This design was run with modified .lib files in place of the original ASAP7 PDK's. Gate delays, capacitances and power were changed (see the excerpt below), so these are not the results of the original ASAP7. The PDK's .lef, .gds and wire RC files are unchanged.

===== src/rtl/mem_arb_pkg.sv =====
// Shared definitions for the two-requester simple_mem port arbiter.
package mem_arb_pkg;

  localparam int unsigned AW_DEF = 2;
  localparam int unsigned DW_DEF = 4;

  localparam logic REQ0 = 1'b0;
  localparam logic REQ1 = 1'b1;

  typedef enum logic [1:0] {
    ST_IDLE    = 2'd0,
    ST_ISSUE   = 2'd1,
    ST_CAPTURE = 2'd2,
    ST_RESP    = 2'd3
  } arb_state_e;

endpackage


===== src/rtl/rr_arb2.sv =====
// Combinational two-way round-robin pick; the requester not granted last wins ties.
module rr_arb2
  import mem_arb_pkg::*;
(
  input  logic i_req0,
  input  logic i_req1,
  input  logic i_last_gnt,
  output logic o_gnt_valid_c,
  output logic o_gnt_id_c
);

  always_comb begin
    o_gnt_valid_c = i_req0 | i_req1;
    o_gnt_id_c    = REQ0;
    if (i_req0 && i_req1) begin
      o_gnt_id_c = ~i_last_gnt;
    end else if (i_req1) begin
      o_gnt_id_c = REQ1;
    end
  end

endmodule


===== src/rtl/mem_port_arbiter.sv =====
// Shares one simple_mem port between two requesters: round-robin grant,
// one-cycle write/read issue, read capture and a one-cycle ack per transaction.
module mem_port_arbiter
  import mem_arb_pkg::*;
#(
  parameter int unsigned AW = AW_DEF,
  parameter int unsigned DW = DW_DEF
) (
  input  logic          clk,
  input  logic          rst_n,
  input  logic          req0,
  input  logic          we0,
  input  logic [AW-1:0] addr0,
  input  logic [DW-1:0] wdata0,
  output logic          ack0,
  input  logic          req1,
  input  logic          we1,
  input  logic [AW-1:0] addr1,
  input  logic [DW-1:0] wdata1,
  output logic          ack1,
  output logic [DW-1:0] rdata,
  output logic          mem_we,
  output logic [AW-1:0] mem_addr,
  output logic [DW-1:0] mem_wdata,
  input  logic [DW-1:0] mem_rdata,
  output logic          busy
);

  arb_state_e    r_state, w_state_nxt;
  logic          r_last_gnt, w_last_gnt_nxt;
  logic          r_gnt_id, w_gnt_id_nxt;
  logic          r_we, w_we_nxt;
  logic [AW-1:0] r_addr, w_addr_nxt;
  logic [DW-1:0] r_wdata, w_wdata_nxt;
  logic [DW-1:0] r_rdata, w_rdata_nxt;
  logic          r_mem_we, w_mem_we_nxt;
  logic          r_ack0, w_ack0_nxt;
  logic          r_ack1, w_ack1_nxt;
  logic          r_busy, w_busy_nxt;
  logic          w_gnt_valid;
  logic          w_gnt_id;

  rr_arb2 u_rr_arb2 (
    .i_req0       (req0),
    .i_req1       (req1),
    .i_last_gnt   (r_last_gnt),
    .o_gnt_valid_c(w_gnt_valid),
    .o_gnt_id_c   (w_gnt_id)
  );

  // State, latches and registered outputs; reset makes requester 0 win first.
  always_ff @(posedge clk or negedge rst_n) begin
    if (!rst_n) begin
      r_state    <= ST_IDLE;
      r_last_gnt <= REQ1;
      r_gnt_id   <= REQ0;
      r_we       <= 1'b0;
      r_addr     <= '0;
      r_wdata    <= '0;
      r_rdata    <= '0;
      r_mem_we   <= 1'b0;
      r_ack0     <= 1'b0;
      r_ack1     <= 1'b0;
      r_busy     <= 1'b0;
    end else begin
      r_state    <= w_state_nxt;
      r_last_gnt <= w_last_gnt_nxt;
      r_gnt_id   <= w_gnt_id_nxt;
      r_we       <= w_we_nxt;
      r_addr     <= w_addr_nxt;
      r_wdata    <= w_wdata_nxt;
      r_rdata    <= w_rdata_nxt;
      r_mem_we   <= w_mem_we_nxt;
      r_ack0     <= w_ack0_nxt;
      r_ack1     <= w_ack1_nxt;
      r_busy     <= w_busy_nxt;
    end
  end

  // Outputs are computed one state ahead so they are valid throughout the target state.
  always_comb begin
    w_state_nxt    = r_state;
    w_last_gnt_nxt = r_last_gnt;
    w_gnt_id_nxt   = r_gnt_id;
    w_we_nxt       = r_we;
    w_addr_nxt     = r_addr;
    w_wdata_nxt    = r_wdata;
    w_rdata_nxt    = r_rdata;
    w_mem_we_nxt   = 1'b0;
    w_ack0_nxt     = 1'b0;
    w_ack1_nxt     = 1'b0;

    case (r_state)
      ST_IDLE: begin
        if (w_gnt_valid) begin
          w_state_nxt    = ST_ISSUE;
          w_gnt_id_nxt   = w_gnt_id;
          w_last_gnt_nxt = w_gnt_id;
          if (w_gnt_id == REQ1) begin
            w_we_nxt    = we1;
            w_addr_nxt  = addr1;
            w_wdata_nxt = wdata1;
          end else begin
            w_we_nxt    = we0;
            w_addr_nxt  = addr0;
            w_wdata_nxt = wdata0;
          end
          w_mem_we_nxt = w_we_nxt;
        end
      end
      ST_ISSUE: begin
        if (r_we) begin
          w_state_nxt = ST_RESP;
          w_ack0_nxt  = (r_gnt_id == REQ0);
          w_ack1_nxt  = (r_gnt_id == REQ1);
        end else begin
          w_state_nxt = ST_CAPTURE;
        end
      end
      ST_CAPTURE: begin
        w_rdata_nxt = mem_rdata;
        w_state_nxt = ST_RESP;
        w_ack0_nxt  = (r_gnt_id == REQ0);
        w_ack1_nxt  = (r_gnt_id == REQ1);
      end
      ST_RESP: begin
        w_state_nxt = ST_IDLE;
      end
      default: begin
        w_state_nxt = ST_IDLE;
      end
    endcase

    w_busy_nxt = (w_state_nxt != ST_IDLE);
  end

  assign ack0      = r_ack0;
  assign ack1      = r_ack1;
  assign rdata     = r_rdata;
  assign mem_we    = r_mem_we;
  assign mem_addr  = r_addr;
  assign mem_wdata = r_wdata;
  assign busy      = r_busy;

endmodule


===== config.mk =====
export PLATFORM = asap7
export DESIGN_NAME = mem_port_arbiter
export DESIGN_NICKNAME = d
export VERILOG_FILES = /design/src/rtl/mem_arb_pkg.sv /design/src/rtl/rr_arb2.sv /design/src/rtl/mem_port_arbiter.sv
export SDC_FILE = /design/constraint.sdc
export NUM_CORES = 1
export LEC_CHECK = 0
export BC_NLDM_LIB_FILES = /design/modified/asap7sc7p5t_AO_RVT_FF_nldm_211120.lib /design/modified/asap7sc7p5t_INVBUF_RVT_FF_nldm_220122.lib /design/modified/asap7sc7p5t_OA_RVT_FF_nldm_211120.lib /design/modified/asap7sc7p5t_SIMPLE_RVT_FF_nldm_211120.lib /design/modified/asap7sc7p5t_SEQ_RVT_FF_nldm_220123.lib
export BUFFER_PORTS_ARGS = -buffer_cell BUFx2_ASAP7_75t_R
export CAP_MARGIN = 15
export CORE_ASPECT_RATIO = 1.2
export CORE_MARGIN = 1
export CORE_UTILIZATION = 54
export CORNER = BC
export CTS_CLUSTER_SIZE = 28
export DETAILED_ROUTE_END_ITERATION = 12
export PLACE_DENSITY = 0.85
export SYNTH_ARGS = -nofsm -noshare
export SYNTH_HDL_FRONTEND = slang
export SYNTH_SLANG_ARGS = --single-unit

===== constraint.sdc =====
# times in ps, capacitances in fF
create_clock -name clk -period 460 [get_ports clk]
set_clock_uncertainty 10 [all_clocks]
set_input_delay 92 -clock clk [delete_from_list [all_inputs] [get_ports clk]]
set_output_delay 92 -clock clk [all_outputs]
set_load 10 [all_outputs]

===== asap7_excerpts/config.mk =====
# Excerpt of asap7/config.mk
# A value set with ?= is a default, which the design's own settings replace.
export DONT_USE_CELLS          = *x1p*_ASAP7* *xp*_ASAP7*
export DONT_USE_CELLS          += SDF* ICG*
export IO_PLACER_H             ?= M4
export IO_PLACER_V             ?= M5
export MIN_ROUTING_LAYER       ?= M2
export MIN_CLK_ROUTING_LAYER   ?= M4
export MAX_ROUTING_LAYER       ?= M7

===== asap7_excerpts/tech.lef =====
# Excerpt of asap7/lef/asap7_tech_1x_201209.lef
LAYER M1
  TYPE ROUTING ;
  DIRECTION VERTICAL ;
  PITCH 0.036 ;
  WIDTH 0.018 ;
END M1
LAYER M2
  TYPE ROUTING ;
  DIRECTION HORIZONTAL ;
  WIDTH 0.018 ;
  PITCH 0.045 0.036 ;
END M2
LAYER M3
  TYPE ROUTING ;
  DIRECTION VERTICAL ;
  PITCH 0.036 ;
  WIDTH 0.018 ;
END M3
LAYER M4
  TYPE ROUTING ;
  DIRECTION HORIZONTAL ;
  PITCH 0.048 ;
  WIDTH 0.024 ;
END M4
LAYER M5
  TYPE ROUTING ;
  DIRECTION VERTICAL ;
  PITCH 0.048 ;
  WIDTH 0.024 ;
END M5
LAYER M6
  TYPE ROUTING ;
  DIRECTION HORIZONTAL ;
  PITCH 0.064 ;
  WIDTH 0.032 ;
END M6
LAYER M7
  TYPE ROUTING ;
  DIRECTION VERTICAL ;
  PITCH 0.064 ;
  WIDTH 0.032 ;
  TYPE ROUTING ;
  DIRECTION VERTICAL ;
END M7
# Excerpt of asap7/lef/asap7sc7p5t_28_R_1x_220121a.lef
SITE asap7sc7p5t
  CLASS CORE ;
  SIZE 0.054 BY 0.270 ;
END asap7sc7p5t

===== asap7_excerpts/setRC.tcl =====
# Excerpt of asap7/setRC.tcl
# kohm/um and fF/um, for estimates until the routed wires are extracted.
set_layer_rc -layer M2 -resistance 4.62311E-02 -capacitance 1.84542E-01
set_layer_rc -layer M3 -resistance 3.63251E-02 -capacitance 1.53955E-01
set_layer_rc -layer M4 -resistance 2.03083E-02 -capacitance 1.89434E-01
set_layer_rc -layer M5 -resistance 1.93005E-02 -capacitance 1.71593E-01
set_layer_rc -layer M6 -resistance 1.18619E-02 -capacitance 1.76146E-01
set_layer_rc -layer M7 -resistance 1.25311E-02 -capacitance 1.47030E-01
set_wire_rc -signal -resistance 3.23151E-02 -capacitance 1.73323E-01
set_wire_rc -clock -resistance 5.13971E-02 -capacitance 1.44549E-01

===== asap7_excerpts/modified/cells.lib =====
/* Modified .lib (not the original ASAP7 values) */
/* Excerpt of the modified library that the flow read. Cells: for some kinds of gate, the type with
   the most total area after synthesis (run 1). Some cells of the worst setup path after layout (run
   1) are included. Some of that path's arcs have their delay table, with only the index points near
   the path's slews and loads. The other tables are samples, cut to their first index points. Units
   and nominal conditions, the same in each file, are given once. Other cells, attributes and tables
   are omitted. */
/* /design/modified/asap7sc7p5t_AO_RVT_FF_nldm_211120.lib (modified) */
library (asap7sc7p5t_AO_RVT_FF_nldm_211120) {
  delay_model : table_lookup;
  capacitive_load_unit (1,ff);
  leakage_power_unit : "1pW";
  time_unit : "1ps";
  voltage_unit : "1V";
  nom_voltage : 0.77;
  lu_table_template (delay_template_7x7_x1) {
    variable_1 : input_net_transition;
    variable_2 : total_output_net_capacitance;
  }
  power_lut_template (power_template_7x7_x1) {
    variable_1 : input_transition_time;
    variable_2 : total_output_net_capacitance;
  }
  cell (AO21x1_ASAP7_75t_R) {
    area : 0.08748;
    leakage_power () {
      value : 91.8569;
    }
    pin (Y) {
      direction : output;
      function : "(A1 * A2) + (B)";
      max_capacitance : 46.08;
      timing () {
        related_pin : "A1";
        timing_sense : positive_unate;
        timing_type : combinational;
        cell_rise (delay_template_7x7_x1) {
          index_1 ("5, 10, 20");
          index_2 ("0.72, 1.44");
          values ( \
            "18.2121, 21.5719", \
            "19.5089, 22.8741", \
            "21.656, 25.0827" \
          );
        }
      }
      internal_power () {
        related_pin : "B";
        when : "(!A1 * !A2)";
        rise_power (power_template_7x7_x1) {
          index_1 ("5, 10, 20");
          index_2 ("0.72, 1.44");
          values ( \
            "0.11958, 0.125206", \
            "0.113839, 0.118468", \
            "0.110477, 0.114673" \
          );
        }
      }
    }
    pin (A1) {
      direction : input;
      capacitance : 0.657208;
      rise_capacitance : 0.657208;
      fall_capacitance : 0.648293;
    }
    pin (A2) {
      direction : input;
      capacitance : 0.672223;
      rise_capacitance : 0.672223;
      fall_capacitance : 0.672041;
    }
    pin (B) {
      direction : input;
      capacitance : 0.672531;
      rise_capacitance : 0.664427;
      fall_capacitance : 0.672531;
    }
  }
}
/* /design/modified/asap7sc7p5t_INVBUF_RVT_FF_nldm_220122.lib (modified) */
library (asap7sc7p5t_INVBUF_RVT_FF_nldm_211120) {
  lu_table_template (delay_template_7x7_x1) {
    variable_1 : input_net_transition;
    variable_2 : total_output_net_capacitance;
  }
  cell (BUFx2_ASAP7_75t_R) {
    area : 0.0729;
    pin (Y) {
      direction : output;
      function : "A";
      max_capacitance : 92.16;
      timing () {
        related_pin : "A";
        timing_sense : positive_unate;
        timing_type : combinational;
        cell_rise (delay_template_7x7_x1) {
          index_1 ("10, 20");
          index_2 ("5.76, 11.52");
          values ( \
            "21.8248, 29.9713", \
            "24.6681, 32.8134" \
          );
        }
      }
    }
    pin (A) {
      direction : input;
      capacitance : 0.4097;
      rise_capacitance : 0.4097;
      fall_capacitance : 0.409461;
    }
  }
  cell (BUFx6f_ASAP7_75t_R) {
    area : 0.1458;
    leakage_power () {
      value : 344.428;
    }
    pin (Y) {
      direction : output;
      function : "A";
      max_capacitance : 184.32;
    }
    pin (A) {
      direction : input;
      capacitance : 0.946544;
      rise_capacitance : 0.946544;
      fall_capacitance : 0.94403;
    }
  }
  cell (INVx1_ASAP7_75t_R) {
    area : 0.04374;
    leakage_power () {
      value : 28.3761;
    }
    pin (Y) {
      direction : output;
      function : "!A";
      max_capacitance : 46.08;
      timing () {
        related_pin : "A";
        timing_sense : negative_unate;
        timing_type : combinational;
        cell_rise (delay_template_7x7_x1) {
          index_1 ("20, 40");
          index_2 ("0.72, 1.44");
          values ( \
            "9.55497, 12.7101", \
            "12.7409, 16.9248" \
          );
        }
      }
    }
    pin (A) {
      direction : input;
      capacitance : 0.60167;
      rise_capacitance : 0.601637;
      fall_capacitance : 0.60167;
    }
  }
}
/* /design/modified/asap7sc7p5t_OA_RVT_FF_nldm_211120.lib (modified) */
library (asap7sc7p5t_OA_RVT_FF_nldm_211120) {
  lu_table_template (delay_template_7x7_x1) {
    variable_1 : input_net_transition;
    variable_2 : total_output_net_capacitance;
  }
  cell (OA22x2_ASAP7_75t_R) {
    area : 0.1458;
    leakage_power () {
      value : 107.995;
    }
    pin (Y) {
      direction : output;
      function : "(A1 * B1) + (A1 * B2) + (A2 * B1) + (A2 * B2)";
      max_capacitance : 92.16;
      timing () {
        related_pin : "A1";
        timing_sense : positive_unate;
        timing_type : combinational;
        cell_rise (delay_template_7x7_x1) {
          index_1 ("5, 10, 20");
          index_2 ("1.44, 2.88, 5.76");
          values ( \
            "19.9553, 22.9666, 28.2243", \
            "21.5419, 24.5867, 29.7999", \
            "25.1777, 28.1849, 33.384" \
          );
        }
      }
    }
    pin (A1) {
      direction : input;
      capacitance : 0.62303;
      rise_capacitance : 0.615232;
      fall_capacitance : 0.62303;
    }
    pin (A2) {
      direction : input;
      capacitance : 0.662583;
      rise_capacitance : 0.662274;
      fall_capacitance : 0.662583;
    }
    pin (B1) {
      direction : input;
      capacitance : 0.574467;
      rise_capacitance : 0.574467;
      fall_capacitance : 0.574115;
    }
    pin (B2) {
      direction : input;
      capacitance : 0.63057;
      rise_capacitance : 0.63057;
      fall_capacitance : 0.623853;
    }
  }
}
/* /design/modified/asap7sc7p5t_SIMPLE_RVT_FF_nldm_211120.lib (modified) */
library (asap7sc7p5t_SIMPLE_RVT_FF_nldm_250407) {
  lu_table_template (delay_template_7x7) {
    variable_1 : input_net_transition;
    variable_2 : total_output_net_capacitance;
  }
  power_lut_template (power_template_7x7) {
    variable_1 : input_transition_time;
    variable_2 : total_output_net_capacitance;
  }
  cell (AND2x2_ASAP7_75t_R) {
    area : 0.08748;
    cell_leakage_power : 84.0783;
    leakage_power () {
      value : 84.0783;
    }
    pin (Y) {
      direction : output;
      function : "(A * B)";
      max_capacitance : 92.16;
      timing () {
        related_pin : "A";
        timing_sense : positive_unate;
        timing_type : combinational;
        cell_rise (delay_template_7x7) {
          index_1 ("5, 10");
          index_2 ("1.44, 2.88");
          values ( \
            "16.1258, 18.887", \
            "17.2021, 19.9607" \
          );
        }
      }
      internal_power () {
        related_pin : "B";
        rise_power (power_template_7x7) {
          index_1 ("5, 10");
          index_2 ("1.44, 2.88, 5.76");
          values ( \
            "0.537051, 0.554985, 0.572247", \
            "0.52893, 0.544606, 0.563614" \
          );
        }
      }
    }
    pin (A) {
      direction : input;
      capacitance : 0.412835;
      rise_capacitance : 0.412835;
      fall_capacitance : 0.404592;
    }
    pin (B) {
      direction : input;
      capacitance : 0.421218;
      rise_capacitance : 0.420581;
      fall_capacitance : 0.421218;
    }
  }
  cell (NAND2x2_ASAP7_75t_R) {
    area : 0.1458;
    cell_leakage_power : 159.191;
    leakage_power () {
      value : 159.191;
    }
    pin (Y) {
      direction : output;
      function : "(!A) + (!B)";
      max_capacitance : 92.16;
      timing () {
        related_pin : "A";
        timing_sense : negative_unate;
        timing_type : combinational;
        cell_rise (delay_template_7x7) {
          index_1 ("5, 10");
          index_2 ("1.44, 2.88, 5.76");
          values ( \
            "14.6342, 18.4678, 25.909", \
            "17.7624, 21.6192, 29.1078" \
          );
        }
      }
    }
    pin (A) {
      direction : input;
      capacitance : 1.65828;
      rise_capacitance : 1.65828;
      fall_capacitance : 1.60859;
    }
    pin (B) {
      direction : input;
      capacitance : 1.75519;
      rise_capacitance : 1.75218;
      fall_capacitance : 1.75519;
    }
  }
  cell (NOR2x1_ASAP7_75t_R) {
    area : 0.08748;
    cell_leakage_power : 57.7999;
    leakage_power () {
      value : 57.7999;
    }
    pin (Y) {
      direction : output;
      function : "(!A * !B)";
      max_capacitance : 46.08;
      timing () {
        related_pin : "A";
        timing_sense : negative_unate;
        timing_type : combinational;
        cell_rise (delay_template_7x7) {
          index_1 ("5, 10, 20");
          index_2 ("0.72, 1.44, 2.88");
          values ( \
            "8.51189, 10.8817, 15.5169", \
            "10.0408, 12.4863, 17.1446", \
            "12.0106, 14.9263, 20.1024" \
          );
        }
      }
    }
    pin (A) {
      direction : input;
      capacitance : 0.827974;
      rise_capacitance : 0.80009;
      fall_capacitance : 0.827974;
    }
    pin (B) {
      direction : input;
      capacitance : 0.839184;
      rise_capacitance : 0.839184;
      fall_capacitance : 0.837695;
    }
  }
  cell (OR4x1_ASAP7_75t_R) {
    area : 0.10206;
    cell_leakage_power : 56.6808;
    leakage_power () {
      value : 56.6808;
    }
    pin (Y) {
      direction : output;
      function : "(A) + (B) + (C) + (D)";
      max_capacitance : 46.08;
      timing () {
        related_pin : "A";
        timing_sense : positive_unate;
        timing_type : combinational;
        cell_rise (delay_template_7x7) {
          index_1 ("5, 10, 20");
          index_2 ("0.72, 1.44, 2.88");
          values ( \
            "19.8361, 23.9318, 31.6128", \
            "22.6704, 26.7709, 34.4744", \
            "26.5773, 30.7596, 38.5287" \
          );
        }
      }
    }
    pin (A) {
      direction : input;
      capacitance : 0.459851;
      rise_capacitance : 0.459851;
      fall_capacitance : 0.458766;
    }
    pin (B) {
      direction : input;
      capacitance : 0.429551;
      rise_capacitance : 0.421501;
      fall_capacitance : 0.429551;
    }
    pin (C) {
      direction : input;
      capacitance : 0.428634;
      rise_capacitance : 0.419766;
      fall_capacitance : 0.428634;
    }
    pin (D) {
      direction : input;
      capacitance : 0.44131;
      rise_capacitance : 0.431669;
      fall_capacitance : 0.44131;
    }
  }
  cell (TIEHIx1_ASAP7_75t_R) {
    area : 0.04374;
    cell_leakage_power : 0.717822;
    leakage_power () {
      value : 0.717822;
    }
    pin (H) {
      direction : output;
      function : "1";
    }
  }
  cell (XOR2x2_ASAP7_75t_R) {
    area : 0.16038;
    cell_leakage_power : 143.525;
    leakage_power () {
      value : 143.525;
    }
    pin (Y) {
      direction : output;
      function : "(A * !B) + (!A * B)";
      max_capacitance : 92.16;
      timing () {
        related_pin : "A";
        timing_sense : non_unate;
        timing_type : combinational;
        cell_rise (delay_template_7x7) {
          index_1 ("5, 10");
          index_2 ("1.44, 2.88, 5.76");
          values ( \
            "26.2874, 29.2294, 34.2376", \
            "27.9572, 30.9039, 35.9111" \
          );
        }
      }
    }
    pin (A) {
      direction : input;
      capacitance : 0.796661;
      rise_capacitance : 0.734975;
      fall_capacitance : 0.796661;
    }
    pin (B) {
      direction : input;
      capacitance : 0.865392;
      rise_capacitance : 0.865392;
      fall_capacitance : 0.86016;
    }
  }
}
/* /design/modified/asap7sc7p5t_SEQ_RVT_FF_nldm_220123.lib (modified) */
library (asap7sc7p5t_SEQ_RVT_FF_nldm_220123) {
  lu_table_template (delay_template_7x7) {
    variable_1 : input_net_transition;
    variable_2 : total_output_net_capacitance;
  }
  power_lut_template (passive_power_template_7x1) {
    variable_1 : input_transition_time;
  }
  cell (DFFASRHQNx1_ASAP7_75t_R) {
    area : 0.37908;
    leakage_power () {
      value : 198.298;
    }
    pin (QN) {
      direction : output;
      function : "IQN";
      max_capacitance : 46.08;
      timing () {
        related_pin : "CLK";
        timing_sense : non_unate;
        timing_type : rising_edge;
        cell_fall (delay_template_7x7) {
          index_1 ("20, 40");
          index_2 ("0.72, 1.44, 2.88");
          values ( \
            "73.9508, 81.0408, 92.4894", \
            "81.4625, 88.5465, 99.9784" \
          );
        }
      }
    }
    pin (CLK) {
      direction : input;
      capacitance : 0.417616;
      rise_capacitance : 0.417616;
      fall_capacitance : 0.417455;
      internal_power () {
        when : "(!D * !RESETN * !SETN * !QN)";
        rise_power (passive_power_template_7x1) {
          index_1 ("5, 10");
          values ( \
            "0.250875, 0.247245" \
          );
        }
      }
    }
    pin (D) {
      direction : input;
      capacitance : 0.517446;
      rise_capacitance : 0.517446;
      fall_capacitance : 0.515024;
    }
    pin (RESETN) {
      direction : input;
      capacitance : 0.666414;
      rise_capacitance : 0.666414;
      fall_capacitance : 0.664251;
    }
    pin (SETN) {
      direction : input;
      capacitance : 0.966502;
      rise_capacitance : 0.964551;
      fall_capacitance : 0.966502;
    }
    ff (IQN,IQNN) {
      clear : "!SETN";
      clocked_on : "CLK";
      next_state : "!D";
      preset : "!RESETN";
    }
  }
}

# results with the modified .lib
# Word level (Yosys, flattened, before mapping)
# Cells that the tools add are included.
[totals]
out_inout_bits = 14
elab_cells = 35
reg_bits = 19
mem_bits_rw = 0
memories = 0
latchBits = 0
inputBits = 22
rom_bits = 0
[classes]
shifts = 0
div_mod_pow = 0
addsub = 0
order_cmp = 0
eq_ne = 3
n_reduce_logical = 4
bitwise_logic = 3
mul = 0
n_mux = 14
[ops]
columns = ["op", "n"]
rows = [
  ["1-bit 2-to-1 mux", 8],
  ["2-bit case mux with 4 select lines", 1],
  ["2-bit == test, second input constant", 2],
  ["2-bit 2-to-1 mux", 2],
  ["4-bit 2-to-1 mux", 1],
  ["1-bit case mux with 2 select lines", 2],
  ["2-bit by 1-bit == test with 1-bit output, second input constant", 1],
  ["2-bit zero test", 1],
  ["1-bit inverter", 2],
  ["2-bit AND reduction", 1],
  ["2-bit nonzero test", 1],
  ["1-bit logical AND", 1],
  ["1-bit OR", 1],
]

# Logic depth before layout (Yosys ltp)
# Gate-level depths: netlist (run 1).
[depth]
depth_word = 5
depth_mapped = 6

# By module
# Synthesis (run 1) repeated with hierarchy kept, for this count alone.
[hier_totals]
cells_unflattened = 99
hier_area_um2 = 14.186
[by_module_without_submodules]
columns = ["module", "area_each_um2", "instances", "seq_area_each_um2", "cells_each"]
rows = [
  ["mem_port_arbiter", 13.793, 1, 7.203, 95],
  ["rr_arb2", 0.394, 1, 0.000, 4],
]

# Worst setup path after synthesis (run 1)
# Ideal clock, no wire load.
[synth_path]
path_kind = "register to register"
startpoint = "register r_state[1]"
endpoint = "register r_state[0]"
path_buffers = 1
path_stages_with_launch = 6
setup_slack_ps = 235.8
arrival_ps = 187.9
path_cell_list = "DFFASRHQNx1 -> INVx2 -> AND2x4 -> AO21x1 -> OR2x2 -> BUFx3"
[synth_between]
elab_chain_cells = 2
elab_cells_between_ends = 5
cone_classes = "eq/ne: 3; mux: 1; reduce/logical: 1"
[synth_rtl]
columns = ["item", "line_no", "rtl"]
rows = [
  ["from (decl)", "mem_port_arbiter.sv:29", "arb_state_e r_state, w_state_nxt;"],
  ["from (signal assigned)", "mem_port_arbiter.sv:66", "r_state <= w_state_nxt;"],
  ["2-bit == test, or another cell as far along", "mem_port_arbiter.sv:93", "case (r_state)"],
  ["2-bit case mux with 4 select lines (*)", "mem_port_arbiter.sv:93", ""],
  ["via w_state_nxt[0]", "mem_port_arbiter.sv:29", ""],
]
# Mark *: on every way through the listed nets, which the timed path passes. The rest lies on a longest branch.
# A chain may end at the register's enable or synchronous reset.

# Final worst setup path (run 1)
[layout_path]
startpoint = "register r_rdata[2], in the netlist rdata[2]"
endpoint = "output rdata[2]"
[layout_lines]
columns = ["item", "line_no", "rtl"]
rows = [
  ["from (decl)", "mem_port_arbiter.sv:35", "logic [DW-1:0] r_rdata, w_rdata_nxt;"],
  ["from (signal assigned)", "mem_port_arbiter.sv:72", "r_rdata <= w_rdata_nxt;"],
  ["to (decl)", "mem_port_arbiter.sv:21", "output logic [DW-1:0] rdata,"],
]
# No word-level cell between the ends.

# The excerpt's cells in the synthesized netlist (run 1)
[synth_cell_usage]
columns = ["cell_type", "n", "area_um2"]
rows = [
  ["DFFASRHQNx1", 19, 7.203],
  ["AO21x1", 11, 0.962],
  ["AND2x2", 10, 0.875],
  ["OA22x2", 6, 0.875],
  ["INVx1", 17, 0.744],
  ["NOR2x1", 4, 0.350],
  ["BUFx6f", 2, 0.292],
  ["XOR2x2", 1, 0.160],
  ["BUFx2", 2, 0.146],
  ["NAND2x2", 1, 0.146],
  ["OR4x1", 1, 0.102],
  ["TIEHIx1", 1, 0.044],
  ["other types (9)", 16, 1.648],
  ["total", 91, 13.545],
]

# Cell delays on the worst setup path of the routed design (run 1)
# Loads are pin plus wire capacitance. Wire resistance can move a delay away from a plain table lookup.
[layout_path_start]
path_kind = "register to output"
launch_clk_at_ps = 32.9
[layout_arcs]
columns = ["cell_type", "arc", "edges", "input_wire_delay_ps", "input_transition_ps", "fanout", "output_load_fF", "cell_delay_ps"]
rows = [
  ["DFFASRHQNx1", "CLK -> QN", "rise -> fall", 0.0, 22.2, 2, 1.67, 83.6],
  ["INVx1", "A -> Y", "fall -> rise", 0.2, 37.1, 1, 0.42, 10.6],
  ["BUFx2", "A -> Y", "rise -> rise", 0.0, 12.2, 1, 10.14, 28.2],
]
[layout_capture]
arrival_ps = 156.3
t_required_ps = 358.0
setup_slack_ps = 201.7

# results with the modified .lib
==> run_results.csv, run 1 <==
group,metric,value,unit
setup_path,cp_num_buf_inv,2,
timing,slew_headroom,0.775,
logic_synthesis,syn_avg_cell_area,0.149,um2
placement,port_buffers,35,
setup_path,path_delay_family,"flip-flops",
placement,post-place-ws,220,ps
route,top_layer_used,"M5",
timing,max_freq,3.87,GHz
finish,drive_above_1_share,0.462,
clock_network,clkSlewWorstSetupHoldPaths,22,ps
run,maxCapViolCount,0,
global_routing,grt_pass1_vias,942,
floorplan,initial_utilization,0.553,
timing,worst_slack,202,ps
logic_synthesis,synth-warning-count,1,
route,wl_m4,26,um
clock_network,clock-sinks,19,
route,route.m3.wl,107,um
logic_synthesis,ys_ff_latch,19,
setup_path,cp_max_fo,2,
setup_path,critPathCaptureType,"output pin",
floorplan,core_area,24.5,um2
setup_path,critPathArrivalTime,156,ps
power_and_ir_drop,power,0.341,mW
power_and_ir_drop,peakVddDrop,7.70,mV
route,m2Wirelength,75,um
finish,nets,166,
timing,tns,0,ps
logic_synthesis,yosys.cell_types.count,21,
floorplan,die_h,7.49,um
placement,hpwlAfterDp,185,um
route,routed_wl,225,um
clock_network,cts_resized,0,
finish,antenna_cells,0,
clock_network,cts_setup_buffers,0,
timing,hold_viol_final,0,
route,drt-initial-drc-count,2,
finish,final_common_cell,"BUFx2",
timing,finalSetupViolCount,0,
setup_path,required,358,ps
finish,mostFrequentLayoutCells,"BUFx2, DFFASRHQNx1, TIEHIx1",
clock_network,cts_root_buf,"BUFx2",
power_and_ir_drop,leakage,8.24,nW
power_and_ir_drop,power_density,19200,nW/um2
route,antenna_left,0,
finish,fin_cells,183,
timing,period_needed,258,ps
finish,post-route-util,0.727,
setup_path,crit_type,"flip-flop to output pin",
timing,rsz0062_at_grt,"no",
clock_network,hold_buffers,0,
setup_path,cp_slowest_cell,"DFFASRHQNx1",
setup_path,startpoint_type,"flip-flop",
finish,syn_to_final_growth,31.4,%
logic_synthesis,seq_area_frac_synth,0.532,
min_path,worstHoldPathType,"input pin to async pin",
clock_network,numCtsBuffers,3,
global_routing,grt_max_degree,20,
global_routing,track_usage,0.0599,
global_routing,grt_pass1_wl,388,um
global_routing,overflow,0,
setup_path,cp_cell_sequence,"INVx1 -> BUFx2",
timing,worst_slew_pin_slew,72.0,ps
route,routedWlPerCell,1.23,um
route,dr.pass1.iters,2,
floorplan,ios,36,
floorplan,die_w,6.57,um
timing,drv_slew,0,
clock_network,clock_path_buffers,2,
clock_network,cts_htree_levels,1,
clock_network,clock_latency,33,ps
route,num_vias,919,
timing,fin_crit_sh,0.561,
placement,globalplace.congestion,0.491,
floorplan,die_area,49.2,um2
logic_synthesis,synthCells,91,
floorplan,row_count,20,
logic_synthesis,syn_area,13.5,um2
outcome,outcome,"complete, no violations",
placement,dp.cells,179,
setup_path,cp_slowest_stage_delay,84,ps
route,route.detailed.drc,0,
route,vias_per_cell,5.02,
clock_network,cts_tree,"built",
final timing paths:
check / depth (start not counted) / from / slack, ps / to
worst min register to register: 1 / r_gnt_id$_DFFE_PN0P_ / 59 / r_gnt_id$_DFFE_PN0P_
min in group clk: 2 / mem_rdata[1] / 54 / rdata[1]$_DFFE_PN0P_
max in group asynchronous: 1 / rst_n / 360 / r_last_gnt$_DFFE_PN1P_
worst max register to register: 3 / r_state[0]$_DFF_PN0_ / 218 / r_state[0]$_DFF_PN0_
worst max-delay path: 2 / rdata[2]$_DFFE_PN0P_ / 202 / rdata[2]
worst min-delay path: 1 / rst_n / 33 / rdata[3]$_DFFE_PN0P_
sequential cells by signal, indices dropped and copies added (netlist names):
name        cells
ack0            1
ack1            1
busy            1
mem_addr        2
mem_wdata       4
mem_we          1
r_gnt_id        1
r_last_gnt      1
r_state         2
r_we            1
rdata           4
where the power goes:
part | switching (mW) | internal (mW)
Sequential | 0.0181 | 0.0796
Clock | 0.0163 | 0.0119
Combinational | 0.127 | 0.0884
synth_stat cells:
cell type / n / area [um2]
OA211x2: 1 / 0.117
OR2x2: 1 / 0.0875
AND2x4: 1 / 0.146
AO21x1: 11 / 0.962
INVx1: 17 / 0.744
BUFx2: 2 / 0.146
XOR2x2: 1 / 0.160
NAND2x2: 1 / 0.146
TIEHIx1: 1 / 0.0437
OAI21x1: 4 / 0.467
AND2x2: 10 / 0.875
NAND2x1: 1 / 0.0875
BUFx3: 1 / 0.0875
OR4x1: 1 / 0.102
BUFx6f: 2 / 0.292
DFFASRHQNx1: 19 / 7.20
OR3x1: 1 / 0.0875
OA22x2: 6 / 0.875
OA21x2: 5 / 0.510
NOR2x1: 4 / 0.350
INVx2: 1 / 0.0583
cell families (layout without fill, tap and decap cells):
| logic type | Yosys count | in the layout | synth area share |
|---|---|---|---|
| compound gates | 27 | 27 | 0.216 |
| flops | 19 | 19 | 0.532 |
| buf+inv | 23 | 57 | 0.0980 |
| simple gates | 20 | 20 | 0.139 |
| xor+xnor | 1 | 1 | 0.0118 |
| other cells | 1 | 19 | 0.00323 |
final cells by class:
class                           instances  area [um2]
Tie cell                               19       0.831
Clock buffer                            3       0.219
Multi-Input combinational cell         48        4.97
Fill cell                             150        6.69
Clock inverter                          1      0.0583
Tap cell                               40        1.17
Timing Repair Buffer                   35        2.55
Inverter                               18       0.802
Sequential cell                        19        7.20
layer usage:
metal | vias up | global-route usage
M7 | - | 0
M6 | 0 | 0
M5 | 0 | 0.0296
M4 | 20 | 0.0331
M3 | 57 | 0.115
M2 | 472 | 0.119
M1 | 370 | -
metrics by stage:
stage | area [um2] | hold WS (ps)
after floorplan | 14.3 | 35.3
after global placement | 17.5 | 59.4
after detailed placement | 17.5 | 60.2
after CTS | 17.8 | 31.7
after global routing | 17.8 | 30.5
final | 17.8 | 32.6
Note: power is estimated with default switching activity, not from simulation.
==> inputs of run 2 (changes only) <==
--- a/config.mk
+++ b/config.mk
@@ -10,11 +10,11 @@
 export CAP_MARGIN = 15
 export CORE_ASPECT_RATIO = 1.2
 export CORE_MARGIN = 1
-export CORE_UTILIZATION = 54
+export CORE_UTILIZATION = 45
 export CORNER = BC
 export CTS_CLUSTER_SIZE = 28
 export DETAILED_ROUTE_END_ITERATION = 12
-export PLACE_DENSITY = 0.85
+export PLACE_DENSITY = 0.76
 export SYNTH_ARGS = -nofsm -noshare
 export SYNTH_HDL_FRONTEND = slang
 export SYNTH_SLANG_ARGS = --single-unit
==> constraint.sdc (replaced) <==
# times in ps, capacitances in fF
create_clock -name clk -period 210 [get_ports clk]
set_clock_uncertainty 10 [all_clocks]
set_input_delay 42 -clock clk [delete_from_list [all_inputs] [get_ports clk]]
set_output_delay 42 -clock clk [all_outputs]
set_load 10 [all_outputs]
# results with the modified .lib
==> run_results.csv, run 2 (synthesis gave the netlist of run 1 again) <==
group,metric,value,unit
outcome,outcome,"complete, no violations",
power_and_ir_drop,switchingPower,0.370,mW
global_routing,grt_max_degree,19,
floorplan,die_h,8.01,um
timing,worst_slack,3.72,ps
setup_path,cp_cell_sequence,"BUFx3 -> INVx2 -> AND2x4 -> AO21x1 -> OR2x2",
global_routing,grt_pass1_wl,432,um
power_and_ir_drop,p_clk_frac,0.076,
timing,finalSetupViolCount,0,
power_and_ir_drop,pwr-share-seq,0.237,
placement,postPlaceCellArea,18.0,um2
power_and_ir_drop,p_int,0.466,mW
clock_network,cts_root_buf,"BUFx2",
route,antenna_left,0,
finish,drive_above_1_share,0.519,
setup_path,startpoint_type,"flip-flop",
finish,post-route-util,0.687,
finish,fill_cells,173,
floorplan,row_count,21,
global_routing,m3_usage,0.121,
route,route.detailed.drc,0,
clock_network,numCtsBuffers,3,
route,routedWlPerCell,1.27,um
clock_network,clock_path_buffers,2,
setup_path,cp_slowest_cell,"DFFASRHQNx1",
power_and_ir_drop,swShare,0.443,
floorplan,core_area,28.2,um2
setup_path,required,214,ps
route,dr.pass1.iters,2,
clock_network,cts_htree_levels,1,
finish,syn_to_final_growth,42.9,%
route,drt-initial-drc-count,19,
route,routed_wl,257,um
timing,rsz0062_at_grt,"yes",
placement,globalplace.congestion,0.494,
finish,nets,183,
timing,worst_slew_pin_slew,52.3,ps
timing,hold_viol_final,0,
route,vias_per_cell,5.03,
finish,final_common_cell,"BUFx2",
timing,drv_slew,0,
power_and_ir_drop,peakVddDrop,18.3,mV
finish,antenna_cells,0,
global_routing,grt_util_m4,0.0308,
floorplan,ios,36,
timing,holdWs,1.04,ps
setup_path,crit_type,"flip-flop to flip-flop",
setup_path,cp_max_fo,4,
setup_path,cp_num_buf_inv,2,
run,maxCapViolCount,0,
power_and_ir_drop,p_comb_frac,0.687,
finish,mostFrequentLayoutCells,"BUFx2, DFFASRHQNx1, TIEHIx1",
clock_network,cts_tree,"built",
global_routing,track_usage,0.0584,
setup_path,path_delay_family,"flip-flops",
timing,max_freq,4.85,GHz
clock_network,clkSlewWorstSetupHoldPaths,22,ps
clock_network,clock-sinks,19,
floorplan,die_w,7.01,um
finish,stdcell_area,19.4,um2
setup_path,cp_slowest_stage_delay,79,ps
power_and_ir_drop,power_density,43200,nW/um2
clock_network,clock_latency,33,ps
floorplan,die_area,56.1,um2
placement,hpwlAfterDp,205,um
global_routing,overflow,0,
min_path,worstHoldPathType,"input pin to async pin",
power_and_ir_drop,leakage,9.99,nW
global_routing,grtUsagem2,0.110,
timing,slew_headroom,0.836,
setup_path,critPathCaptureType,"flip-flop",
global_routing,busiest_layer,"M3",
placement,port_buffers,35,
timing,period_needed,206,ps
timing,fin_crit_sh,0.982,
placement,post-place-ws,6.21,ps
floorplan,initial_utilization,0.481,
setup_path,critPathArrivalTime,210,ps
global_routing,grt_pass1_vias,1019,
route,num_vias,1016,
run 2: worst reg2reg max path: cells and delay by family (launching register included):
family                 cells  stage delay [ps]
buffers and inverters      2               30
AND/OR/NAND/NOR            2               48
flip-flops                 1               79
AO/OA/AOI/OAI              1               20
run 2: area by class of cell:
cell class / count / area, um2 / area share
Inverter: 18 / 0.802 / 0.0414
Tie cell: 19 / 0.831 / 0.0429
Multi-Input combinational cell: 48 / 4.97 / 0.257
Clock inverter: 1 / 0.0583 / 0.00301
Timing Repair Buffer: 52 / 4.05 / 0.209
Sequential cell: 19 / 7.20 / 0.372
Tap cell: 42 / 1.22 / 0.0633
Clock buffer: 3 / 0.219 / 0.0113
run 2: repair_timing:
item                                    CTS  global route
pin swaps                                 0             1
gates resized for setup                   0             1
endpoints found under the setup margin    3             4
hold buffers                              4             0
setup buffers                             3             5
endpoints found under the hold margin    19             0
cloned                                    0             0
run 2: metrics by stage:
step	power, mW	std cells	setup TNS (ps)
floorplan	0.633	109	-80.1
global placement	0.717	186	0
detailed placement	0.724	186	0
CTS	0.806	197	0
global route	0.862	202	-2.92
finish	0.836	202	0
run 2: worst paths after layout:
check,from,end,slack [ps],cells after the start
setup / recovery,r_state[1]$_DFF_PN0_,r_state[0]$_DFF_PN0_,4,5
hold reg to reg,r_gnt_id$_DFFE_PN0P_,r_gnt_id$_DFFE_PN0P_,62,1
max in group asynchronous,rst_n,r_state[0]$_DFF_PN0_,141,5
hold / removal,rst_n,r_last_gnt$_DFFE_PN1P_,1,4
min in group clk,mem_rdata[1],rdata[1]$_DFFE_PN0P_,4,2
setup reg to reg,r_state[1]$_DFF_PN0_,r_state[0]$_DFF_PN0_,4,5
run 2: per-layer routing:
| metal | vias to the layer above | part of all wire | routed length (um) |
|---|---|---|---|
| M7 | - | 0 | 0 |
| M6 | 0 | 0 | 0 |
| M5 | 0 | 0.051 | 13 |
| M3 | 59 | 0.50 | 128 |
| M2 | 536 | 0.33 | 86 |
| M4 | 17 | 0.11 | 29 |
| M1 | 404 | - | - |
run 2: power by group through the flow:
stage	registers, mW	clock network [mW]	logic (mW)
after floorplan	0.204	0	0.429
after global placement	0.203	0	0.515
after detailed placement	0.204	0	0.520
after CTS	0.199	0.0641	0.543
after global routing	0.202	0.0676	0.593
final	0.198	0.0637	0.574
